### src/rtl/escaner_filas.sv
// Row-driving 4x4 keypad scanner: walks a one-hot row, debounces press and
// release, and emits one {row,col} code per keypress with a one-cycle strobe.
module escaner_filas #(
  parameter int SCAN_DIV = 1000,
  parameter int DEBOUNCE = 4
) (
  input  logic       clk_Teclado,
  input  logic       rst_n,
  input  logic [3:0] Columna,
  output logic [3:0] Fila,
  output logic [7:0] cod,
  output logic       cod_valid,
  output logic       key_down
);

  localparam int            PW       = (SCAN_DIV > 1) ? $clog2(SCAN_DIV) : 1;
  localparam logic [PW-1:0] DIV_LAST = PW'(SCAN_DIV - 1);
  localparam logic [3:0]    DEB_N    = 4'(DEBOUNCE);

  typedef enum logic [2:0] {IDLE, SCAN, DEB, EMIT, HOLD} state_t;

  state_t        state_reg, state_next;
  logic [PW-1:0] pre_reg;
  logic          tick;
  logic          col_onehot;
  logic [3:0]    fila_reg, fila_next;
  logic [3:0]    row_reg, row_next;
  logic [3:0]    col_reg, col_next;
  logic [3:0]    cnt_reg, cnt_next;
  logic [3:0]    rcnt_reg, rcnt_next;
  logic [7:0]    cod_reg, cod_next;
  logic          cod_valid_reg, key_down_reg;

  assign tick       = (pre_reg == DIV_LAST);
  assign col_onehot = (Columna != 4'd0) && ((Columna & (Columna - 4'd1)) == 4'd0);

  always_ff @(posedge clk_Teclado or negedge rst_n) begin
    if (!rst_n) pre_reg <= '0;
    else        pre_reg <= tick ? '0 : pre_reg + 1'b1;
  end

  always_comb begin
    state_next = state_reg;
    fila_next  = fila_reg;
    row_next   = row_reg;
    col_next   = col_reg;
    cnt_next   = cnt_reg;
    rcnt_next  = rcnt_reg;
    case (state_reg)
      IDLE: begin
        fila_next = 4'b1111;
        if (tick && col_onehot) begin
          state_next = SCAN;
          fila_next  = 4'b1000;
        end
      end
      SCAN: begin
        if (tick) begin
          if (col_onehot) begin
            row_next   = fila_reg;
            col_next   = Columna;
            cnt_next   = 4'd1;
            state_next = (DEBOUNCE == 1) ? EMIT : DEB;
          end else if (fila_reg == 4'b0001) begin
            state_next = IDLE;
            fila_next  = 4'b1111;
          end else begin
            fila_next = fila_reg >> 1;
          end
        end
      end
      DEB: begin
        if (tick) begin
          if (Columna == col_reg) begin
            cnt_next = (cnt_reg >= DEB_N) ? DEB_N : cnt_reg + 4'd1;
            if (cnt_next == DEB_N) state_next = EMIT;
          end else begin
            state_next = IDLE;
            fila_next  = 4'b1111;
          end
        end
      end
      EMIT: begin
        state_next = HOLD;
        rcnt_next  = 4'd0;
      end
      HOLD: begin
        if (tick) begin
          if (Columna == 4'd0) rcnt_next = (rcnt_reg >= DEB_N) ? DEB_N : rcnt_reg + 4'd1;
          else                 rcnt_next = 4'd0;
          if (rcnt_next == DEB_N) begin
            state_next = IDLE;
            fila_next  = 4'b1111;
          end
        end
      end
      default: begin
        state_next = IDLE;
        fila_next  = 4'b1111;
      end
    endcase
  end

  // Code is captured on the transition into EMIT so the strobe lands in the EMIT cycle.
  always_comb begin
    cod_next = cod_reg;
    if (state_next == EMIT) cod_next = {row_next, col_next};
  end

  always_ff @(posedge clk_Teclado or negedge rst_n) begin
    if (!rst_n) begin
      state_reg     <= IDLE;
      fila_reg      <= 4'b1111;
      row_reg       <= 4'd0;
      col_reg       <= 4'd0;
      cnt_reg       <= 4'd0;
      rcnt_reg      <= 4'd0;
      cod_reg       <= 8'd0;
      cod_valid_reg <= 1'b0;
      key_down_reg  <= 1'b0;
    end else begin
      state_reg     <= state_next;
      fila_reg      <= fila_next;
      row_reg       <= row_next;
      col_reg       <= col_next;
      cnt_reg       <= cnt_next;
      rcnt_reg      <= rcnt_next;
      cod_reg       <= cod_next;
      cod_valid_reg <= (state_next == EMIT);
      key_down_reg  <= (state_next == EMIT) || (state_next == HOLD);
    end
  end

  assign Fila      = fila_reg;
  assign cod       = cod_reg;
  assign cod_valid = cod_valid_reg;
  assign key_down  = key_down_reg;

endmodule

### config.mk
export PLATFORM = ihp-sg13g2
export DESIGN_NAME = escaner_filas
export DESIGN_NICKNAME = d
export VERILOG_FILES = /design/src/rtl/escaner_filas.sv
export SDC_FILE = /design/constraint.sdc
export NUM_CORES = 1
export LEC_CHECK = 0
export ABC_CLOCK_PERIOD_IN_PS = 2000
export BUFFER_PORTS_ARGS = -buffer_cell sg13g2_buf_2
export CORE_MARGIN = 22
export CORE_UTILIZATION = 62
export CTS_BUF_LIST = sg13g2_buf_16
export DETAILED_ROUTE_END_ITERATION = 7
export PLACE_DENSITY_LB_ADDON = 0.3
export SETUP_SLACK_MARGIN = 0.5
export SYNTH_ARGS = -nofsm -noshare
export SYNTH_HDL_FRONTEND = slang
export SYNTH_SLANG_ARGS = --single-unit
### constraint.sdc
create_clock -name clk_Teclado -period 2 [get_ports clk_Teclado]
set_input_delay 0.4 -clock clk_Teclado [delete_from_list [all_inputs] [get_ports clk_Teclado]]
set_output_delay 0.4 -clock clk_Teclado [all_outputs]
set_load 0.05 [all_outputs]
==> results_dict.tcl, run 1 <==
set metrics [dict create \
    post_cts_hold_buffer_count 0 \
    ys_ff_latch 41 \
    synth_mux_area_share_pct 9.17 \
    synth-compound-area-share_pct 6.88 \
    grt-ovfl-total 0 \
    grt_use_total_pct 5.83 \
    wl_mm 6.04 \
    hold_class "register to register" \
    worstSetupPathType "register to register" \
    cts_root_buffer "buf_16" \
    die_area_mm2 0.0143 \
    path_max_fanout 5 \
    cp_slowest_stage_delay_ns 0.19 \
    num_vias 1535 \
    cts_sinks 41 \
    drv_fanout 0 \
    clkLatencyLatePin_ns 0.16 \
    p_per_area_mw_per_mm2 474 \
    num_antenna_cells 0 \
    required_ns 2.04 \
    finalHoldViolCount 0 \
    multiInputGateArea_mm2 0.00144 \
    num_rows 19 \
    ys.flop_type "dfrbpq_1" \
    setup-violations-final 0 \
    grt_pass1_vias 1488 \
    worst_path_max_delay_cell "dfrbpq_1" \
    grt_max_degree 9 \
    cts_made_buffers 9 \
    via_per_inst 6.34 \
    cp-start-kind "register" \
    ys_seq_area_share_pct 56.4 \
    die_y_um 120 \
    worst-path-buf-inv 4 \
    leakagePower_nw 104 \
    crit_path_end_kind "register" \
    fin_cells 242 \
    syn_nets 198 \
    ys_warn_count 1 \
    mappedNetlistArea_mm2 0.00356 \
    die-width_um 120 \
    ios 20 \
    synth_top_cell_by_area "dfrbpq_1" \
    cpLargestDelayFamily "buffers and inverters" \
    clk_pin_slew_worst_paths_ns 0.02 \
    arrival_ns 1.48 \
    worst_pin_slew_ns 0.304 \
    cts.path.max_buffers 2 \
    path_cells "nand4_1 -> buf_2 -> nor4_2 -> buf_2 -> buf_2 -> nand3_1 -> buf_2 -> mux2_1 -> mux2_1" \
    rsz0062_at_grt "false" \
    fin_crit_sh_pct 72.2 \
    path_common_cell "buf_2" \
    htreeDepth 3 \
    drt_pre_antenna_iters 4 \
    place_congestion 0.496 \
    fill_cells 200 \
    max-cap-violations 0 \
    max-slew-margin-rel_pct 87.9 \
    outcome "completed" \
    fin_crit_ns 1.44 \
    yosys.area_share.simple_pct 18.7 \
    detailed_place_hpwl_mm 4.19 \
    portBuffers 19 \
    fin_tns_setup_ns 0 \
    synth-xor-area-share_pct 5.30 \
    taps 0 \
    antenna_found_initial 0 \
    fmax_mhz 693 \
    netlist-cell-type-count 28 \
    wl_per_cell_um 25.0 \
    ant_nets 0 \
    syn_inst 192 \
    synth_top_area_share_pct 56.4 \
    clock-skew-final_ns 0.00255 \
    avgSynthCellArea_um2 18.5 \
    core_mm2 0.00541 \
    register_area_mm2 0.00201 \
    placed_cells 219 \
    syn_to_final_growth_pct 21.2 \
    cts_tree "built" \
    peakVddDrop_mv 4.10 \
    yosys-top-cells-area "dfrbpq_1, mux2_1, nor2_1" \
    drive_gt1_share_pct 17.8 \
    drt_iter0_drc 140 \
    drv_slew 0 \
    nets 243 \
    grt_pass1_wl_mm 9.12 \
    largest_register_ffs 10 \
    drc 0 \
    start_util_pct 65.8 \
    synth_comb_area_leader "simple AND/OR/NAND/NOR gates" \
]
==> where the power goes <==
part,switching [mW],internal [mW]
combinational,0.0205,0.0106
sequential,0.000651,1.09
clock,0.263,0.663
==> cell families (layout without fill, tap and decap cells) <==
| group | count (synthesis) | after routing |
|---|---|---|
| xor gates and xnor gates | 13 | 13 |
| muxes | 18 | 18 |
| buffers and inverters | 21 | 71 |
| and+or+nand+nor | 74 | 74 |
| AOI/OAI and AO/OA | 25 | 25 |
| DFF | 41 | 41 |
==> Yosys cell counts (2+ instances only) <==
cell type / n
nor3_1: 7
buf_2: 3
xnor2_1: 5
o21ai_1: 13
nand2b_1: 7
nor2b_1: 3
mux2_1: 18
xor2_1: 8
nor2_1: 17
a21o_1: 3
nand4_1: 3
nand3_1: 9
inv_1: 18
a21oi_1: 7
nand2_1: 14
and2_1: 2
and3_1: 4
dfrbpq_1: 41
==> worst register-to-register path: stages, from the launching register on <==
cell and delay [ns]:
dfrbpq_1 0.19, nand4_1 0.12, buf_2 0.12, nor4_2 0.16, buf_2 0.13, buf_2 0.09
nand3_1 0.10, buf_2 0.15, mux2_1 0.15, mux2_1 0.12
==> layer usage <==
layer	vias to the layer above	GRT usage (%)	routed length, um
Metal1	778	-	-
Metal2	702	16.2	3380
Metal3	52	8.04	2380
Metal4	3	0.168	258
Metal5	-	0	27
==> worst paths after layout <==
| check | start | to | slack [ns] | depth (start not counted) |
|---|---|---|---|---|
| min reg2reg | cod[5] | cod[5] | 0.28 | 2 |
| max | pre_reg[8] | cod[2] | 0.56 | 9 |
| max reg2reg | pre_reg[8] | cod[2] | 0.56 | 9 |
| max in group asynchronous | rst_n | pre_reg[8] | 0.98 | 3 |
| min in group asynchronous | rst_n | cod[1] | 0.47 | 1 |
| min | cod[5] | cod[5] | 0.28 | 2 |
==> per-stage QoR <==
stage / area (um^2) / hold WS [ns] / utilization (%) / worst slack, ns / total power, mW
finish: 4310 / 0.279 / 79.7 / 0.556 / 2.05
global route: 4310 / 0.292 / 79.7 / 0.475 / 2.09
CTS: 4260 / 0.284 / 78.7 / 0.506 / 2.06
detailed placement: 3780 / 0.276 / 69.9 / 0.289 / 1.13
global placement: 3780 / 0.272 / 69.9 / 0.362 / 1.12
floorplan: 3560 / 0.268 / - / 0.629 / 1.11
==> final cells by class <==
cell class              count  share of cell area (%)
inverters                  18                    2.27
clock inverters             7                   0.883
clock buffers               9                    9.46
multi-input cells         130                    33.3
flip-flops and latches     41                    46.6
repair buffers             37                    7.44
==> what timing repair did <==
item / 4_1_cts / 5_1_grt
endpoints found under the setup margin: 14 / 21
setup buffers: 2 / 5
pin swaps: 1 / 4
gates resized for setup: 1 / 6
==> placed cells by master (no fill, tap or decap), types with 4 or more instances in the layout <==
cell type / n
buf_2: 25
nor2_1: 17
nand3_1: 9
inv_1: 25
buf_1: 11
xnor2_1: 5
nand2_1: 14
nand2b_1: 7
nor3_1: 7
o21ai_1: 13
buf_16: 9
dfrbpq_1: 39
mux2_1: 18
xor2_1: 8
and3_1: 4
a21oi_1: 7
(Power assumes the default switching activity.)
==> inputs of run 2 (changes only) <==
--- a/config.mk
+++ b/config.mk
@@ -5,10 +5,10 @@
 export SDC_FILE = /design/constraint.sdc
 export NUM_CORES = 1
 export LEC_CHECK = 0
-export ABC_CLOCK_PERIOD_IN_PS = 2000
+export ABC_CLOCK_PERIOD_IN_PS = 1200
 export BUFFER_PORTS_ARGS = -buffer_cell sg13g2_buf_2
 export CORE_MARGIN = 22
-export CORE_UTILIZATION = 62
+export CORE_UTILIZATION = 52
 export CTS_BUF_LIST = sg13g2_buf_16
 export DETAILED_ROUTE_END_ITERATION = 7
 export PLACE_DENSITY_LB_ADDON = 0.3
==> constraint.sdc (replaced) <==
create_clock -name clk_Teclado -period 1.2 [get_ports clk_Teclado]
set_input_delay 0.24 -clock clk_Teclado [delete_from_list [all_inputs] [get_ports clk_Teclado]]
set_output_delay 0.24 -clock clk_Teclado [all_outputs]
set_load 0.05 [all_outputs]
==> run 2 against run 1 <==
  * The flow now finishes with violations (negative setup slack)
  * Sequential power rose by 67%
  * Via count grew 28%
  * Register-to-register slack worse by 0.79 ns
  * Setup slack worse by 0.79 ns
  * Die area grew 12%
  * Final area up 23%
  * Hold slack improved by 0.016 ns
  * Routed wire length increased by 49%
  * Final cell count up 31%
  * Global-route usage is 1.2 points higher
  * Clock skew barely moved
  * Clock power is 70% higher
  * Critical endpoint is now cod[7]
  * Largest cell class unchanged
  * Largest power group unchanged
==> results_dict.tcl, run 2 (synthesis results as in run 1) <==
set metrics [dict create \
    drive_gt1_share_pct 30.6 \
    p_per_area_mw_per_mm2 649 \
    worst-path-buf-inv 1 \
    fin_crit_sh_pct 120 \
    fin_area_mm2 0.00531 \
    cts_root_buffer "buf_16" \
    cts_made_buffers 9 \
    max-cap-violations 0 \
    die_y_um 127 \
    min_from "cod[4]" \
    core_mm2 0.00655 \
    worstSetupPathType "register to register" \
    syn_to_final_growth_pct 49.3 \
    cts_tree "built" \
    cp_slowest_stage_delay_ns 0.23 \
    drc 0 \
    rsz0062_at_grt "true" \
    rr_worst_depth 6 \
    max-slew-margin-rel_pct 89.6 \
    worst_pin_slew_ns 0.261 \
    peakVddDrop_mv 8.89 \
    min_to "cod[4]" \
    violations "negative setup slack" \
    final_common_cell "buf_1" \
    grt_max_degree 9 \
    placed_area_mm2 0.00413 \
    crit_path_end_kind "register" \
    portBuffers 19 \
    timing.rr.end "cod[7]" \
    fin_tns_setup_ns -3.83 \
    detailed_place_hpwl_mm 4.78 \
    largest_register_ffs 10 \
    taps 0 \
    worstHoldPathCells 2 \
    place_congestion 0.487 \
    r2r_start "state_reg[0]" \
    fin_crit_ns 1.44 \
    wl_mm 8.99 \
    clkLatencyLatePin_ns 0.16 \
    wl_per_cell_um 28.4 \
    cp-startpoint "state_reg[0]" \
    layout_setup_ws_ns -0.235 \
    outcome "finished, violations left" \
    grt-ovfl-total 0 \
    hold_class "register to register" \
    antenna_found_initial 0 \
    r2r_slack_ns -0.24 \
    utilization_pct 81.1 \
    final_cell_mix "buf_1, buf_2, dfrbpq_1, inv_1, mux2_1" \
    clk_pin_slew_worst_paths_ns 0.02 \
    num_antenna_cells 0 \
    grt_pass1_vias 1812 \
    path_max_fanout 4 \
    htreeDepth 3 \
    ios 20 \
    finalHoldViolCount 0 \
    die-width_um 127 \
    cts.path.max_buffers 2 \
    drt_iter0_drc 125 \
    drt_pre_antenna_iters 4 \
    nets 318 \
    post_cts_hold_buffer_count 0 \
    worst_path_max_delay_cell "dfrbpq_1" \
    drv_slew 0 \
    leakagePower_nw 135 \
    power_mw 3.45 \
    fmax_mhz 697 \
    grt_pass1_wl_mm 12.2 \
    num_rows 21 \
    via_per_inst 6.18 \
    dp_slack_ns -0.120 \
    ant_nets 0 \
    num_vias 1959 \
    clock-skew-final_ns 0.00270 \
    drv_fanout 0 \
    die_area_mm2 0.0161 \
    path_cells "nand2b_1 -> nor2_1 -> nand3_1 -> buf_2 -> mux2_1 -> o21ai_1" \
    cts_sinks 41 \
    cp-start-kind "register" \
    grt_use_total_pct 7.05 \
    setup-violations-final 28 \
    required_ns 1.22 \
    arrival_ns 1.45 \
    cpLargestDelayFamily "simple AND/OR/NAND/NOR gates" \
    start_util_pct 54.3 \
]
-- run 2: cell count changes in the layout (fill, tap and decap cells not counted), moves of 4 or more --
cell      before  now
inv_1         25   20
nand2_2        1    5
buf_8          0   16
dfrbpq_2       2   16
buf_1         11   63
nand2_1       14   10
dfrbpq_1      39   25
-- run 2: per-stage QoR --
| step | hold slack (ns) | instances |
|---|---|---|
| 2_1_floorplan | 0.251 | 192 |
| 3_3_place_gp | 0.272 | 257 |
| 3_5_place_dp | 0.277 | 257 |
| 4_1_cts | 0.296 | 297 |
| 5_1_grt | 0.307 | 317 |
| 6_report | 0.295 | 317 |
-- run 2: power breakdown --
group / switching [mW] / internal, mW
sequential: 0.00174 / 1.82
clock: 0.461 / 1.11
combinational: 0.0387 / 0.0257
-- run 2: layout make-up --
cell class	instances	area, um^2
flip-flops and latches	41	2040
multi-input cells	130	1490
fillers	211	1240
repair buffers	112	1230
clock buffers	9	408
inverters	18	114
clock inverters	7	38.1
-- run 2: how the worst max path moves through the flow --
stage                    to  slack, ns  cells past startpoint
detailed placement  Fila[0]      -0.12                      8
CTS                  cod[6]      -0.09                      7
finish               cod[7]      -0.24                      6
floorplan           Fila[2]      -0.01                      6
global placement     cod[3]      -0.11                      8
global route         cod[7]      -0.31                      7
-- run 2: worst reg2reg max path, stage delays in order, from the launching register on --
cell and delay [ns]:
dfrbpq_1 0.23, nand2b_1 0.17, nor2_1 0.23, nand3_1 0.22, buf_2 0.16, mux2_1 0.16, o21ai_1 0.13
-- run 2: routing by layer --
metal | global-route usage [%] | routed length (um) | share of wire [%]
Metal5 | 0 | 0 | 0
Metal4 | 0.475 | 1060 | 12
Metal3 | 8.72 | 3120 | 35
Metal2 | 20.7 | 4810 | 53
-- run 2: repair_timing --
item / 4_1_cts / 5_1_grt
endpoints found under the setup margin: 52 / 54
cloned: 0 / 0
resized for setup: 62 / 22
setup buffers: 24 / 20
pin swaps: 18 / 14
==> inputs of run 3 (changes only) <==
--- a/config.mk
+++ b/config.mk
@@ -12,7 +12,6 @@
 export CTS_BUF_LIST = sg13g2_buf_16
 export DETAILED_ROUTE_END_ITERATION = 7
 export PLACE_DENSITY_LB_ADDON = 0.3
-export SETUP_SLACK_MARGIN = 0.5
 export SYNTH_ARGS = -nofsm -noshare
 export SYNTH_HDL_FRONTEND = slang
 export SYNTH_SLANG_ARGS = --single-unit
==> run 3 against run 2 <==
  * Register-to-register slack better by 0.15 ns
  * Largest power group unchanged
  * Clock power about the same
  * Clock skew about the same
  * First-iteration DRC count shrank 25%
  * Power decreased by 0.90%
  * Largest cell class unchanged
  * The flow still finishes with violations (negative setup slack)
  * Utilization down 10 points
  * Combinational power is 3% lower
  * Die area stayed put
  * Critical path depth up 1
  * Fmax rose by 12%
  * Sequential share of layout area is 5.0 points higher
==> results_dict.tcl, run 3 (synthesis results as in run 1) <==
set metrics [dict create \
    drt_iter0_drc 94 \
    worstSetupPathType "register to register" \
    grt_use_total_pct 5.78 \
    clock-skew-final_ns 0.00229 \
    utilization_pct 70.7 \
    crit_end "cod[0]" \
    grt_pass1_wl_mm 10.3 \
    detailed_place_hpwl_mm 4.77 \
    cp-startpoint "pre_reg[8]" \
    cpLargestDelayFamily "simple AND/OR/NAND/NOR gates" \
    finalHoldViolCount 0 \
    num_rows 21 \
    ios 20 \
    drt_pre_antenna_iters 4 \
    cts_root_buffer "buf_16" \
    grt_pass1_vias 1704 \
    drive_gt1_share_pct 16.4 \
    path_depth 7 \
    die_area_mm2 0.0161 \
    arrival_ns 1.33 \
    rsz0062_at_grt "true" \
    worst_hold_slack_ns 0.283 \
    taps 0 \
    drv_fanout 0 \
    placed_area_mm2 0.00411 \
    fmax_mhz 777 \
    outcome "finished, violations left" \
    path_max_fanout 6 \
    layout_setup_ws_ns -0.0869 \
    post_cts_hold_buffer_count 0 \
    num_antenna_cells 0 \
    largest_register_ffs 10 \
    cts.path.max_buffers 2 \
    power_mw 3.42 \
    peakVddDrop_mv 3.70 \
    max-cap-violations 0 \
    core_mm2 0.00655 \
    start_util_pct 54.3 \
    required_ns 1.24 \
    setup-violations-final 19 \
    cts_tree "built" \
    violations "negative setup slack" \
    r2r_start "pre_reg[8]" \
    worst_pin_slew_ns 0.293 \
    worst-path-buf-inv 2 \
    grt_max_degree 9 \
    num_vias 1618 \
    fin_area_mm2 0.00463 \
    place_congestion 0.495 \
    drc 0 \
    worst_path_max_delay_cell "nand4_1" \
    wl_mm 6.29 \
    die-width_um 127 \
    final_common_cell "buf_1" \
    wl_per_cell_um 22.4 \
    via_per_inst 5.76 \
    syn_to_final_growth_pct 30.2 \
    max-slew-margin-rel_pct 88.3 \
    cts_made_buffers 9 \
    fin_crit_sh_pct 107 \
    ant_nets 0 \
    portBuffers 19 \
    hold_class "register to register" \
    clk_pin_slew_worst_paths_ns 0.02 \
    p_per_area_mw_per_mm2 738 \
    drv_slew 0 \
    fin_crit_ns 1.29 \
    final_cell_mix "buf_1, dfrbpq_1, buf_2, inv_1, mux2_1" \
    nets 282 \
    antenna_found_initial 0 \
    grt-ovfl-total 0 \
    timing.rr.end "cod[0]" \
    crit_path_end_kind "register" \
    cp-start-kind "register" \
    rr_worst_depth 7 \
    clkLatencyLatePin_ns 0.16 \
    cp_slowest_stage_delay_ns 0.19 \
    path_cells "nand4_1 -> nor4_2 -> buf_2 -> nand3_1 -> buf_2 -> mux2_1 -> mux2_1" \
    htreeDepth 3 \
    r2r_slack_ns -0.09 \
    cts_sinks 41 \
    die_y_um 127 \
    leakagePower_nw 156 \
]
[run 3: cell count changes in the layout (fill, tap and decap cells not counted), sizes merged]
cell	previous run	this run
buf	121	85
[run 3: worst min-delay path by stage]
stage	depth (start not counted)	to	slack [ns]	startpoint
2_1_floorplan	1	pre_reg[1]	0.27	pre_reg[1]
4_1_cts	2	cod[5]	0.29	cod[5]
3_3_place_gp	2	cod[4]	0.27	cod[4]
3_5_place_dp	2	cod[5]	0.28	cod[5]
5_1_grt	2	cod[5]	0.30	cod[5]
6_report	2	cod[4]	0.28	cod[4]
[run 3: power by group]
| group | switching, mW | internal, mW |
|---|---|---|
| Clock | 0.437 | 1.11 |
| Sequential | 0.00111 | 1.81 |
| Combinational | 0.0358 | 0.0269 |
[run 3: per-stage QoR]
stage	worst slack, ns	TNS (ns)	cells
2_1_floorplan	-0.0113	-0.0330	192
3_3_place_gp	-0.101	-1.42	257
3_5_place_dp	-0.141	-1.84	257
4_1_cts	-0.0920	-1.08	281
5_1_grt	-0.189	-3.17	281
6_report	-0.0869	-1.10	281
[run 3: layout make-up]
type                    instances  area (um^2)
fillers                       286         1920
inverters                      18         98.0
repair buffers                 76          639
multi-input cells             130         1440
flip-flops and latches         41         2010
clock inverters                 7         38.1
clock buffers                   9          408
[run 3: layer usage]
layer	track usage, %	wire (um)	vias up
Metal4	0.0890	302	0
Metal3	8.07	2510	43
Metal1	-	-	851
Metal5	0	0	-
Metal2	16.0	3480	724
[run 3: timing repair]
item | CTS | global route
cloned | 0 | 0
setup buffers | 8 | 3
pin swaps | 3 | 2
endpoints found under the setup margin | 18 | 31
resized for setup | 1 | 4
[run 3: worst min-delay path, stage by stage, from the launching register on]
cell,delay [ns]
dfrbpq_1,0.17
nand2_1,0.04
o21ai_1,0.04
